This run uses the IHP SG13G2 PDK with a modified .lib file. The gates' delay, capacitance and power values were changed, so the results differ from those of the original IHP SG13G2. The other PDK files (.lef, .gds, wire RC) are unchanged.

File: config.mk
export PLATFORM = ihp-sg13g2
export DESIGN_NAME = mmio_led_switch_gpio
export DESIGN_NICKNAME = d
export VERILOG_FILES = /design/src/rtl/gpio_pkg.sv /design/src/rtl/switch_debouncer.sv /design/src/rtl/mmio_led_switch_gpio.sv
export SDC_FILE = /design/constraint.sdc
export NUM_CORES = 1
export LEC_CHECK = 0
export ABC_AREA = 0
export ABC_CLOCK_PERIOD_IN_PS = 2050
export BUFFER_PORTS_ARGS = -buffer_cell sg13g2_buf_2
export CAP_MARGIN = 10
export CORE_UTILIZATION = 30
export CTS_BUF_LIST = sg13g2_buf_8
export DETAILED_ROUTE_END_ITERATION = 7
export GPL_TIMING_DRIVEN = 0
export LIB_FILES = /design/modified/sg13g2_stdcell_typ_1p20V_25C.lib
export PLACE_DENSITY_LB_ADDON = 0.3
export SLEW_MARGIN = 0
export SYNTH_ARGS = -nofsm -noshare
export SYNTH_HDL_FRONTEND = slang
export SYNTH_HIERARCHICAL = 1
export SYNTH_SLANG_ARGS = --single-unit
File: constraint.sdc
create_clock -name clock -period 2.05 [get_ports clock]
set_input_delay 0.205 -clock clock [delete_from_list [all_inputs] [get_ports clock]]
set_output_delay 0.205 -clock clock [all_outputs]
set_load 0.005 [all_outputs]
File: src/rtl/gpio_pkg.sv
// Shared constants for the memory-mapped LED/switch GPIO peripheral.
package gpio_pkg;

  localparam int unsigned NUM_LEDS = 4;

  localparam logic [1:0] OFF_LED_DATA     = 2'd0;
  localparam logic [1:0] OFF_BLINK_MASK   = 2'd1;
  localparam logic [1:0] OFF_STATUS       = 2'd2;
  localparam logic [1:0] OFF_BLINK_PERIOD = 2'd3;

  localparam int unsigned ST_LEVEL = 0;
  localparam int unsigned ST_RISE  = 1;

  // Assemble the STATUS read word from the debounced level and sticky flag.
  function automatic logic [31:0] status_word(input logic level, input logic rise);
    logic [31:0] w;
    w           = '0;
    w[ST_LEVEL] = level;
    w[ST_RISE]  = rise;
    return w;
  endfunction

endpackage

File: src/rtl/switch_debouncer.sv
// Two-flop synchroniser plus stability counter; rise_pulse marks the edge
// on which the debounced level goes 0->1.
module switch_debouncer #(
  parameter int unsigned DEBOUNCE_CYCLES = 4
) (
  input  logic clock,
  input  logic reset,
  input  logic raw_in,
  output logic level_out,
  output logic rise_pulse
);

  localparam int unsigned CNT_W = (DEBOUNCE_CYCLES > 1) ? $clog2(DEBOUNCE_CYCLES) : 1;
  localparam logic [CNT_W-1:0] CNT_LAST = CNT_W'(DEBOUNCE_CYCLES - 1);

  logic             sync1_q, sync2_q;
  logic             level_q, level_d;
  logic [CNT_W-1:0] cnt_q, cnt_d;

  always_comb begin
    cnt_d   = cnt_q;
    level_d = level_q;
    if (sync2_q == level_q) begin
      cnt_d = '0;
    end else if (cnt_q == CNT_LAST) begin
      level_d = sync2_q;
      cnt_d   = '0;
    end else begin
      cnt_d = cnt_q + CNT_W'(1);
    end
  end

  always_ff @(posedge clock) begin
    if (reset) begin
      sync1_q <= 1'b0;
      sync2_q <= 1'b0;
      level_q <= 1'b0;
      cnt_q   <= '0;
    end else begin
      sync1_q <= raw_in;
      sync2_q <= sync1_q;
      level_q <= level_d;
      cnt_q   <= cnt_d;
    end
  end

  assign level_out  = level_q;
  assign rise_pulse = level_d & ~level_q;

endmodule

File: src/rtl/mmio_led_switch_gpio.sv
// GPIO peripheral on the core data-memory port: LED register with blink,
// debounced switch status and a sticky write-1-to-clear rise flag.
module mmio_led_switch_gpio
  import gpio_pkg::*;
#(
  parameter logic [31:0] BASE_ADDR       = 32'hFFFF_0000,
  parameter int unsigned DEBOUNCE_CYCLES = 4,
  parameter logic [31:0] BLINK_DEFAULT   = 32'd8
) (
  input  logic                clock,
  input  logic                reset,
  input  logic                mem_read,
  input  logic                mem_write,
  input  logic [31:0]         addr,
  input  logic [31:0]         wdata,
  output logic [31:0]         rdata,
  output logic                hit,
  input  logic                SWITCH_in,
  output logic [NUM_LEDS-1:0] LEDs_out,
  output logic                switch_irq
);

  logic                win_c, wr_c;
  logic [1:0]          off_c;
  logic                level_c, rise_c;
  logic                addr_lsb_unused;

  logic [NUM_LEDS-1:0] led_q, led_d;
  logic [NUM_LEDS-1:0] mask_q, mask_d;
  logic [31:0]         period_q, period_d;
  logic [31:0]         presc_q, presc_d;
  logic                phase_q, phase_d;
  logic                sticky_q, sticky_d;

  assign win_c           = (addr[31:4] == BASE_ADDR[31:4]);
  assign off_c           = addr[3:2];
  assign wr_c            = mem_write & win_c;
  assign addr_lsb_unused = ^addr[1:0];

  switch_debouncer #(.DEBOUNCE_CYCLES(DEBOUNCE_CYCLES)) u_debouncer (
    .clock      (clock),
    .reset      (reset),
    .raw_in     (SWITCH_in),
    .level_out  (level_c),
    .rise_pulse (rise_c)
  );

  // Register writes, blink prescaler and sticky flag next-state.
  always_comb begin
    led_d    = led_q;
    mask_d   = mask_q;
    period_d = period_q;
    presc_d  = presc_q;
    phase_d  = phase_q;
    sticky_d = sticky_q;

    if (wr_c && off_c == OFF_LED_DATA)   led_d  = wdata[NUM_LEDS-1:0];
    if (wr_c && off_c == OFF_BLINK_MASK) mask_d = wdata[NUM_LEDS-1:0];

    if (wr_c && off_c == OFF_BLINK_PERIOD) begin
      period_d = wdata;
      presc_d  = '0;
    end else if (period_q == '0) begin
      presc_d = '0;
    end else if (presc_q == period_q - 32'd1) begin
      presc_d = '0;
      phase_d = ~phase_q;
    end else begin
      presc_d = presc_q + 32'd1;
    end

    // A new rise on the same edge as a clear keeps the flag set.
    if (rise_c) begin
      sticky_d = 1'b1;
    end else if (wr_c && off_c == OFF_STATUS && wdata[ST_RISE]) begin
      sticky_d = 1'b0;
    end
  end

  always_ff @(posedge clock) begin
    if (reset) begin
      led_q    <= '0;
      mask_q   <= '0;
      period_q <= BLINK_DEFAULT;
      presc_q  <= '0;
      phase_q  <= 1'b0;
      sticky_q <= 1'b0;
    end else begin
      led_q    <= led_d;
      mask_q   <= mask_d;
      period_q <= period_d;
      presc_q  <= presc_d;
      phase_q  <= phase_d;
      sticky_q <= sticky_d;
    end
  end

  always_comb begin
    rdata = '0;
    if (mem_read && win_c) begin
      case (off_c)
        OFF_LED_DATA:   rdata = 32'(led_q);
        OFF_BLINK_MASK: rdata = 32'(mask_q);
        OFF_STATUS:     rdata = status_word(level_c, sticky_q);
        default:        rdata = period_q;
      endcase
    end
  end

  assign hit        = win_c & (mem_read | mem_write);
  assign LEDs_out   = led_q ^ (mask_q & {NUM_LEDS{phase_q}});
  assign switch_irq = sticky_q;

endmodule

File: ihp-sg13g2_excerpts/config.mk
# From ihp-sg13g2/config.mk (excerpt)
# A value set with ?= is a default, which the design's own settings replace.
export DONT_USE_CELLS += \
sg13g2_lgcp_1 \
sg13g2_sighold \
sg13g2_slgcp_1 \
sg13g2_dfrbp_2
export IO_PLACER_V ?= Metal2
export IO_PLACER_H ?= Metal3
export CORE_MARGIN ?= 17.5
export PLACE_DENSITY ?= 0.65
export MIN_ROUTING_LAYER    ?= Metal2
export MAX_ROUTING_LAYER    ?= Metal5
File: ihp-sg13g2_excerpts/tech.lef
# From ihp-sg13g2/lef/sg13g2_tech.lef (excerpt)
LAYER Metal1
  TYPE ROUTING ;
  DIRECTION HORIZONTAL ;
  PITCH 0.42 ;
  WIDTH 0.16 ;
END Metal1
LAYER Metal2
  TYPE ROUTING ;
  DIRECTION VERTICAL ;
  PITCH 0.48 ;
  WIDTH 0.20 ;
END Metal2
LAYER Metal3
  TYPE ROUTING ;
  DIRECTION HORIZONTAL ;
  PITCH 0.42 ;
  WIDTH 0.20 ;
END Metal3
LAYER Metal4
  TYPE ROUTING ;
  DIRECTION VERTICAL ;
  PITCH 0.48 ;
  WIDTH 0.20 ;
END Metal4
LAYER Metal5
  TYPE ROUTING ;
  DIRECTION HORIZONTAL ;
  PITCH 0.42 ;
  WIDTH 0.20 ;
END Metal5
# From ihp-sg13g2/lef/sg13g2_stdcell.lef (excerpt)
SITE CoreSite
  CLASS CORE ;
  SIZE 0.48 BY 3.78 ;
END CoreSite
File: ihp-sg13g2_excerpts/setRC.tcl
# From ihp-sg13g2/setRC.tcl (excerpt)
# Resistance in kohm and capacitance in pF, per um of wire. Final timing uses extracted values instead.
set_layer_rc -layer Metal2 -resistance 2.53519E-03 -capacitance 1.69121E-04
set_layer_rc -layer Metal3 -resistance 1.54329E-03 -capacitance 1.82832E-04
set_layer_rc -layer Metal4 -resistance 6.31424E-04 -capacitance 1.66454E-04
set_layer_rc -layer Metal5 -resistance 6.84051E-04 -capacitance 8.57431E-05
set_wire_rc -signal -resistance 2.07259E-03 -capacitance 1.73072E-04
set_wire_rc -clock -resistance 2.48603E-03 -capacitance 1.44812E-04
File: ihp-sg13g2_excerpts/modified/cells.lib
/* Modified .lib (not the original IHP SG13G2 values) */
/* Excerpt of the modified library that the flow read. Cells: for some kinds of gate, the type with
   the most total area after synthesis. It also covers part of the worst setup path after synthesis.
   Some of that path's arcs have their delay table, with only the index points near the path's slews
   and loads. Of an arc's conditions, only those that set its delay on the path are kept. Further
   tables are examples, with their first few index points only. Other cells, attributes and tables
   are omitted. */
/* /design/modified/sg13g2_stdcell_typ_1p20V_25C.lib (modified) */
library (sg13g2_stdcell_typ_1p20V_25C) {
  delay_model : table_lookup;
  capacitive_load_unit (1,pf);
  leakage_power_unit : "1pW";
  time_unit : "1ns";
  voltage_unit : "1V";
  nom_voltage : 1.2;
  power_lut_template (POWER_7x7ds1) {
    variable_1 : input_transition_time;
    variable_2 : total_output_net_capacitance;
  }
  lu_table_template (TIMING_DELAY_7x7ds1) {
    variable_1 : input_net_transition;
    variable_2 : total_output_net_capacitance;
  }
  power_lut_template (passive_POWER_7x1ds1) {
    variable_1 : input_transition_time;
  }
  cell (sg13g2_a21o_2) {
    area : 14.5152;
    pin (X) {
      direction : "output";
      function : "((A1*A2)+B1)";
      timing () {
        related_pin : "A1";
        timing_sense : positive_unate;
        timing_type : combinational;
        when : "!B1";
        cell_rise (TIMING_DELAY_7x7ds1) {
          index_1 ("0.0186, 0.0966");
          index_2 ("0.001, 0.0468, 0.078");
          values ( \
            "0.105375, 0.199765, 0.253632", \
            "0.151293, 0.246402, 0.30021" \
          );
        }
      }
    }
    pin (A1) {
      direction : "input";
      capacitance : 0.00191316;
    }
    pin (A2) {
      direction : "input";
      capacitance : 0.00190897;
    }
    pin (B1) {
      direction : "input";
      capacitance : 0.00181403;
    }
  }
  cell (sg13g2_a21oi_1) {
    area : 9.072;
    cell_leakage_power : 54.949;
    pin (Y) {
      direction : "output";
      function : "!((A1*A2)+B1)";
    }
    pin (A1) {
      direction : "input";
      capacitance : 0.00198919;
    }
    pin (A2) {
      direction : "input";
      capacitance : 0.00201266;
    }
    pin (B1) {
      direction : "input";
      capacitance : 0.00189967;
    }
  }
  cell (sg13g2_and2_1) {
    area : 9.072;
    cell_leakage_power : 118.345;
    pin (X) {
      direction : "output";
      function : "(A*B)";
    }
    pin (A) {
      direction : "input";
      capacitance : 0.0021866;
    }
    pin (B) {
      direction : "input";
      capacitance : 0.00218106;
    }
  }
  cell (sg13g2_and4_1) {
    area : 14.5152;
    pin (X) {
      direction : "output";
      function : "(A*B*C*D)";
      timing () {
        related_pin : "C";
        timing_sense : positive_unate;
        timing_type : combinational;
        cell_rise (TIMING_DELAY_7x7ds1) {
          index_1 ("0.0966, 0.174, 0.3294");
          index_2 ("0.001, 0.0234");
          values ( \
            "0.163985, 0.247489", \
            "0.185561, 0.270213", \
            "0.219531, 0.307341" \
          );
        }
      }
    }
    pin (A) {
      direction : "input";
      capacitance : 0.002038;
    }
    pin (B) {
      direction : "input";
      capacitance : 0.00214638;
    }
    pin (C) {
      direction : "input";
      capacitance : 0.00214242;
    }
    pin (D) {
      direction : "input";
      capacitance : 0.00214927;
    }
  }
  cell (sg13g2_buf_1) {
    area : 7.2576;
    cell_leakage_power : 54.0553;
    pin (X) {
      direction : "output";
      function : "A";
    }
    pin (A) {
      direction : "input";
      capacitance : 0.00219549;
    }
  }
  cell (sg13g2_buf_16) {
    area : 45.36;
    pin (X) {
      direction : "output";
      function : "A";
      timing () {
        related_pin : "A";
        timing_sense : positive_unate;
        timing_type : combinational;
        cell_rise (TIMING_DELAY_7x7ds1) {
          index_1 ("0.0186, 0.0966, 0.174");
          index_2 ("0.001, 0.3744, 0.624");
          values ( \
            "0.0520517, 0.120846, 0.161823", \
            "0.0870573, 0.156962, 0.197852", \
            "0.109764, 0.181543, 0.222252" \
          );
        }
      }
    }
    pin (A) {
      direction : "input";
      capacitance : 0.0165384;
    }
  }
  cell (sg13g2_dfrbpq_1) {
    area : 48.9888;
    cell_leakage_power : 214.417;
    pin (Q) {
      direction : "output";
      function : "IQ";
      timing () {
        related_pin : "CLK";
        timing_sense : non_unate;
        timing_type : rising_edge;
        cell_fall (TIMING_DELAY_7x7ds1) {
          index_1 ("0.0186, 0.0966");
          index_2 ("0.001, 0.0234");
          values ( \
            "0.141942, 0.192389", \
            "0.176542, 0.227105" \
          );
        }
      }
    }
    pin (CLK) {
      direction : "input";
      capacitance : 0.00268659;
      internal_power () {
        rise_power (passive_POWER_7x1ds1) {
          index_1 ("0.0186, 0.0966, 0.174");
          values ( \
            "0.00574434, 0.00554346, 0.00555719" \
          );
        }
      }
    }
    pin (D) {
      direction : "input";
      capacitance : 0.00137703;
    }
    pin (RESET_B) {
      direction : "input";
      capacitance : 0.00493406;
    }
    ff (IQ,IQN) {
      clear : "RESET_B'";
      clocked_on : "CLK";
      next_state : "D";
    }
  }
  cell (sg13g2_inv_1) {
    area : 5.4432;
    cell_leakage_power : 28.9815;
    pin (Y) {
      direction : "output";
      function : "!(A)";
      timing () {
        related_pin : "A";
        timing_sense : negative_unate;
        timing_type : combinational;
        cell_rise (TIMING_DELAY_7x7ds1) {
          index_1 ("0.0186, 0.0966, 0.174");
          index_2 ("0.001, 0.0234");
          values ( \
            "0.0197421, 0.081501", \
            "0.0382401, 0.122284", \
            "0.0474809, 0.154589" \
          );
        }
      }
    }
    pin (A) {
      direction : "input";
      capacitance : 0.00266673;
    }
  }
  cell (sg13g2_mux2_1) {
    area : 18.144;
    cell_leakage_power : 147.803;
    pin (X) {
      direction : "output";
      function : "(!S*A0)+(S*A1)";
      timing () {
        related_pin : "S";
        timing_sense : negative_unate;
        timing_type : combinational;
        when : "(A0 * !A1)";
        cell_fall (TIMING_DELAY_7x7ds1) {
          index_1 ("0.0966, 0.174");
          index_2 ("0.001, 0.0234, 0.039");
          values ( \
            "0.123834, 0.171358, 0.197457", \
            "0.139152, 0.18659, 0.212797" \
          );
        }
      }
    }
    pin (A0) {
      direction : "input";
      capacitance : 0.00258591;
    }
    pin (A1) {
      direction : "input";
      capacitance : 0.00268269;
    }
    pin (S) {
      direction : "input";
      capacitance : 0.00469679;
    }
  }
  cell (sg13g2_nand2_1) {
    area : 7.2576;
    cell_leakage_power : 39.8103;
    pin (Y) {
      direction : "output";
      function : "!(A*B)";
      internal_power () {
        related_pin : "B";
        rise_power (POWER_7x7ds1) {
          index_1 ("0.0186, 0.0966");
          index_2 ("0.001, 0.0234, 0.039");
          values ( \
            "0.00132352, 0.00142363, 0.00140688", \
            "0.00122002, 0.00133127, 0.00133479" \
          );
        }
      }
    }
    pin (A) {
      direction : "input";
      capacitance : 0.00265506;
    }
    pin (B) {
      direction : "input";
      capacitance : 0.00273987;
    }
  }
  cell (sg13g2_nand4_1) {
    area : 10.8864;
    pin (Y) {
      direction : "output";
      function : "!(A*B*C*D)";
      timing () {
        related_pin : "B";
        timing_sense : negative_unate;
        timing_type : combinational;
        cell_fall (TIMING_DELAY_7x7ds1) {
          index_1 ("0.0186, 0.0966, 0.174");
          index_2 ("0.001, 0.0234, 0.039");
          values ( \
            "0.0655253, 0.229262, 0.341809", \
            "0.0893361, 0.258727, 0.371826", \
            "0.106293, 0.286667, 0.400598" \
          );
        }
      }
    }
    pin (A) {
      direction : "input";
      capacitance : 0.00264135;
    }
    pin (B) {
      direction : "input";
      capacitance : 0.00276951;
    }
    pin (C) {
      direction : "input";
      capacitance : 0.00278674;
    }
    pin (D) {
      direction : "input";
      capacitance : 0.00275939;
    }
  }
  cell (sg13g2_nor2_2) {
    area : 10.8864;
    cell_leakage_power : 66.3444;
    pin (Y) {
      direction : "output";
      function : "!(A+B)";
    }
    pin (A) {
      direction : "input";
      capacitance : 0.00388822;
    }
    pin (B) {
      direction : "input";
      capacitance : 0.00375489;
    }
  }
  cell (sg13g2_nor4_2) {
    area : 21.7728;
    pin (Y) {
      direction : "output";
      function : "!(A+B+C+D)";
      timing () {
        related_pin : "A";
        timing_sense : negative_unate;
        timing_type : combinational;
        cell_rise (TIMING_DELAY_7x7ds1) {
          index_1 ("0.0186, 0.0966, 0.174");
          index_2 ("0.001, 0.0468, 0.078");
          values ( \
            "0.106756, 0.370669, 0.547674", \
            "0.131194, 0.395635, 0.573276", \
            "0.147181, 0.414388, 0.59223" \
          );
        }
      }
    }
    pin (A) {
      direction : "input";
      capacitance : 0.00385845;
    }
    pin (B) {
      direction : "input";
      capacitance : 0.0038305;
    }
    pin (C) {
      direction : "input";
      capacitance : 0.00380028;
    }
    pin (D) {
      direction : "input";
      capacitance : 0.00370776;
    }
  }
  cell (sg13g2_o21ai_1) {
    area : 9.072;
    cell_leakage_power : 78.5168;
    pin (Y) {
      direction : "output";
      function : "!((A1+A2)*B1)";
      timing () {
        related_pin : "A1";
        timing_sense : negative_unate;
        timing_type : combinational;
        cell_rise (TIMING_DELAY_7x7ds1) {
          index_1 ("0.0186, 0.0966");
          index_2 ("0.001, 0.0234");
          values ( \
            "0.0855571, 0.286243", \
            "0.122046, 0.327721" \
          );
        }
      }
    }
    pin (A1) {
      direction : "input";
      capacitance : 0.00306811;
    }
    pin (A2) {
      direction : "input";
      capacitance : 0.00303995;
    }
    pin (B1) {
      direction : "input";
      capacitance : 0.00292076;
    }
  }
  cell (sg13g2_or4_1) {
    area : 14.5152;
    cell_leakage_power : 68.26;
    pin (X) {
      direction : "output";
      function : "(A+B+C+D)";
      timing () {
        related_pin : "A";
        timing_sense : positive_unate;
        timing_type : combinational;
        cell_rise (TIMING_DELAY_7x7ds1) {
          index_1 ("0.0186, 0.0966, 0.174");
          index_2 ("0.001, 0.0234");
          values ( \
            "0.047285, 0.0960337", \
            "0.077441, 0.126083", \
            "0.0982793, 0.147785" \
          );
        }
      }
    }
    pin (A) {
      direction : "input";
      capacitance : 0.00243258;
    }
    pin (B) {
      direction : "input";
      capacitance : 0.00234732;
    }
    pin (C) {
      direction : "input";
      capacitance : 0.00231653;
    }
    pin (D) {
      direction : "input";
      capacitance : 0.00223935;
    }
  }
  cell (sg13g2_tiehi) {
    area : 7.2576;
    cell_leakage_power : 33.6783;
    pin (L_HI) {
      direction : "output";
      function : "1";
    }
  }
  cell (sg13g2_xnor2_1) {
    area : 14.5152;
    cell_leakage_power : 153.866;
    pin (Y) {
      direction : "output";
      function : "!(A^B)";
      timing () {
        related_pin : "A";
        timing_sense : non_unate;
        timing_type : combinational;
        cell_rise (TIMING_DELAY_7x7ds1) {
          index_1 ("0.0186, 0.0966");
          index_2 ("0.001, 0.0234, 0.039");
          values ( \
            "0.0402531, 0.137947, 0.204497", \
            "0.060634, 0.161751, 0.22857" \
          );
        }
      }
      internal_power () {
        related_pin : "B";
        rise_power (POWER_7x7ds1) {
          index_1 ("0.0186, 0.0966");
          index_2 ("0.001, 0.0234");
          values ( \
            "0.00525008, 0.00522826", \
            "0.00502753, 0.00513158" \
          );
        }
      }
    }
    pin (A) {
      direction : "input";
      capacitance : 0.00455365;
    }
    pin (B) {
      direction : "input";
      capacitance : 0.00412153;
    }
  }
}
# results with the modified .lib
# Cells and area after synthesis, for the excerpt's cell types
synth_cells_by_type:
  columns: ["cell", "count", "area_um2"]
  rows:
  - ["dfrbpq_1", 79, 3870.1]
  - ["nand2_1", 91, 660.4]
  - ["xnor2_1", 40, 580.6]
  - ["mux2_1", 21, 381.0]
  - ["a21oi_1", 38, 344.7]
  - ["nor2_2", 29, 315.7]
  - ["and2_1", 33, 299.4]
  - ["buf_1", 29, 210.5]
  - ["buf_16", 4, 181.4]
  - ["nor4_2", 8, 174.2]
  - ["and4_1", 10, 145.2]
  - ["nand4_1", 9, 98.0]
  - ["inv_1", 13, 70.8]
  - ["or4_1", 3, 43.5]
  - ["o21ai_1", 4, 36.3]
  - ["a21o_2", 1, 14.5]
  - ["tiehi", 2, 14.5]
  - ["types not in the excerpt (22)", 172, 1908.6]
  - ["all cells", 586, 9349.4]

# Worst setup path after synthesis, arc by arc
# OpenSTA, ideal clock, no wires.
synth_launch:
  kind: "register -> register"
  launch_clk_at_ns: 0.0000
synth_path_arcs:
  columns: ["cell", "arc", "edge_in_out", "input_transition_ns", "output_load_pF", "arc_delay_ns"]
  rows:
  - ["dfrbpq_1", "CLK to Q", "rise to fall", 0.0000, 0.0163, 0.1680]
  - ["buf_16", "A to X", "fall to fall", 0.0536, 0.0254, 0.0782]
  - ["nor4_2", "A to Y", "fall to rise", 0.0204, 0.0050, 0.1306]
  - ["nand4_1", "B to Y", "rise to fall", 0.1029, 0.0034, 0.1093]
  - ["buf_4", "A to X", "fall to fall", 0.0778, 0.0252, 0.1003]
  - ["nor4_1", "D to Y", "fall to rise", 0.0333, 0.0047, 0.1160]
  - ["mux2_1", "S to X", "rise to fall", 0.1380, 0.0018, 0.1338]
  - ["a221oi_1", "C1 to Y", "fall to rise", 0.0234, 0.0022, 0.0871]
  - ["and4_1", "C to X", "rise to rise", 0.1200, 0.0047, 0.1845]
  - ["a21o_2", "A1 to X", "rise to rise", 0.0462, 0.0084, 0.1370]
  - ["buf_8", "A to X", "rise to rise", 0.0448, 0.0545, 0.0833]
  - ["buf_16", "A to X", "rise to rise", 0.0383, 0.0386, 0.0679]
  - ["nor2_2", "A to Y", "rise to fall", 0.0227, 0.0014, 0.0244]
synth_capture:
  arrival_time_ns: 1.4204
  required_time_ns: 1.9423
  slack_ns: 0.5219

# results with the modified .lib
==> results.tsv <==
metric	value	unit
dpl_cell_area	11000	um2
clock_latency	210	ps
dieArea	44700	um2
cts_hold_buffers	0	
critPathLaunchType	register	
dieWidth	212	um
leakagePower	0.712	uW
grt_pass1_vias	4628	
gp_congestion	0.597	
drc	0	
ctsLongestPathBuffers	2	
power_per_cell_area	169	nW/um2
crit_path_max_incr_delay	210	ps
synth_area	9350	um2
ant_nets	0	
syn2layout_area_growth	22.7	%
rsz0062_at_grt	false	
antenna_found_initial	0	
fin_crit_sh	92.9	%
final_cell_count_no_fill	808	
ys_types	39	
synth_area_leaders	dfrbpq_1 (41%), nand2_1 (7.1%), xnor2_1 (6.2%)	
initial_utilization	30.5	%
cp-end-kind	register	
hold_violations	0	
dp_cells	786	
whs	132	ps
synth_top_area_share	41.4	%
io_pins	107	
drt-vias-per-instance	5.31	
core-area	30600	um2
synth-seq-cells	79	
ir_drop	0.00231	V
cts-root-buf	buf_8	
layout-drive-gt1-share	23.0	%
cts_tree	done	
yosys_warnings	4	
finClkSkew	3.35	ps
syn_inst	586	
slew_violations	0	
first_iter_violations	115	
fin_crit	1900	ps
postLayoutCellArea	11500	um2
synth_area_leader_cell	dfrbpq_1	
clock-sinks	79	
path_clk_slew	30	ps
tightest_slew	291	ps
grt_pass1_wl	30700	um
seq_area_frac_synth	41.4	%
syn_avg_cell_area	16.0	um2
hpwl	16200	um
nets	878	
arrival	2010	ps
cap_viol_max_count	0	
grt_max_degree	17	
vias	4287	
port-buffer-count	102	
die_h	212	um
cp_cell_sequence	buf_16, buf_4, nor4_2, nand4_1, buf_4, buf_4, nor3_2, and4_1, nor3_1, a22oi_1, a21o_2, buf_8, buf_16, buf_4, nor2_2	
crit_slowest_cell	a21o_2	
htree_levels	4	
critPathKind	reg -> reg	
tap_cells	0	
relSlewSlack	88.4	%
drv_fanout	1	
synth_ff_type	dfrbpq_1	
status	finished, violations left	
place_ws	-197	ps
drtPass1Iterations	4	
cp_common_cell	buf_4	
grt-ovfl-total	0	
violations	max-fanout violations	
wl_per_cell	24.7	um
wirelength	19900	um
layout_setup_ws	146	ps
max_freq	525	MHz
grt_usage	6.12	%
cts_buffers	17	
crit_fanout	8	
num_antenna_cells	0	
hp-class	in -> reg	
setup_viol	0	
cp.required	2160	ps
rows	46	
==> Yosys cell counts (3+ instances only) <==
| library cell | number |
|---|---|
| nand2_1 | 91 |
| dfrbpq_1 | 79 |
| xnor2_1 | 40 |
| a21oi_1 | 38 |
| and2_1 | 33 |
| buf_1 | 29 |
| nor2_2 | 29 |
| nor2b_1 | 26 |
| xor2_1 | 26 |
| nor2_1 | 22 |
| nor3_1 | 22 |
| mux2_1 | 21 |
| nand3_1 | 15 |
| inv_1 | 13 |
| nand2b_1 | 11 |
| and4_1 | 10 |
| nor4_1 | 10 |
| nand4_1 | 9 |
| nor4_2 | 8 |
| nand3b_1 | 7 |
| a22oi_1 | 5 |
| nor3_2 | 5 |
| buf_16 | 4 |
| o21ai_1 | 4 |
| and3_1 | 3 |
| buf_4 | 3 |
| or2_1 | 3 |
| or4_1 | 3 |
==> metal layers <==
| metal | wire length (um) | vias up | GRT usage [%] |
|---|---|---|---|
| Metal5 | 30 | - | 0 |
| Metal4 | 257 | 2 | 0 |
| Metal3 | 9670 | 33 | 10.9 |
| Metal2 | 9970 | 1866 | 13.8 |
| Metal1 | - | 2386 | - |
==> placed cells by master, fill, tap and decap left out, types with 4 or more instances in the layout <==
master / count
xor2_1: 26
nor3_1: 22
xnor2_1: 40
tiehi: 79
nand4_1: 9
nand2_1: 90
nand3b_1: 7
mux2_1: 21
o21ai_1: 4
buf_1: 47
nand3_1: 15
and4_1: 10
nor2_1: 22
nand2b_1: 11
nor2_2: 29
a22oi_1: 5
dfrbpq_1: 79
inv_1: 14
nor4_1: 9
and2_1: 33
nor2b_1: 26
nor4_2: 9
buf_16: 4
a21oi_1: 38
buf_4: 8
nor3_2: 5
buf_8: 19
buf_2: 105
==> cells by family (layout without fill, tap and decap cells) <==
group / count (synthesis) / in the layout / synth area share, %
AO/OA/AOI/OAI: 51 / 51 / 5.28
XOR/XNOR: 66 / 66 / 10.2
buffers and inverters: 52 / 197 / 6.02
flip-flops: 79 / 79 / 41.4
multiplexers: 23 / 23 / 4.89
other: 2 / 79 / 0.155
AND/OR/NAND/NOR: 313 / 313 / 32.0
==> power by group <==
| group | switching [uW] | internal [uW] | total (uW) |
|---|---|---|---|
| Sequential | 3.92 | 1090 | 1090 |
| Clock | 415 | 333 | 749 |
| Combinational | 60.2 | 39.8 | 100 |
==> cell type report <==
class / count / area [um2]
clock buffers: 17 / 401
tie cells: 79 / 573
multi-input cells: 453 / 4920
clock inverters: 1 / 5.44
fillers: 1992 / 19200
flip-flops and latches: 79 / 3870
repair buffers: 127 / 1150
plain buffers: 39 / 492
inverters: 13 / 70.8
==> state kept, by name (all words and copies together), names as in the netlist <==
name and flops:
led_q 4, mask_q 4, period_q 32, phase_q 1, presc_q 32, switch_irq 1, u_debouncer/cnt_q 2, u_debouncer/level_out 1
u_debouncer/sync1_q 1, u_debouncer/sync2_q 1
==> what timing repair did <==
action	4_1_cts	5_1_grt
pin swaps	4	9
setup buffers	1	3
setup endpoints to repair	24	40
gates resized for setup	8	6
==> worst max-delay path, delay by kind of cell (launching register included) <==
family / cells / cell delay (ps)
buf+inv: 7 / 620
compound gates: 2 / 390
simple gates: 6 / 610
flops: 1 / 180
==> stage by stage <==
stage | TNS [ps] | total power (uW) | util [%]
after floorplan | 0 | 1150 | -
after global placement | 0 | 1200 | 35.4
after detailed placement | -4410 | 1200 | 35.9
after CTS | 0 | 1970 | 37.3
after global routing | 0 | 2040 | 37.5
final | 0 | 1940 | 37.5
==> final timing paths <==
path                       start             endpoint  slack, ps  cells past startpoint
max                  period_q[4]           presc_q[7]        150                     15
min                    SWITCH_in  u_debouncer/sync1_q        130                      2
max reg2reg          period_q[4]           presc_q[7]        150                     15
min reg2reg  u_debouncer/sync1_q  u_debouncer/sync2_q        230                      1
Note: power is estimated with default switching activity, not from simulation.
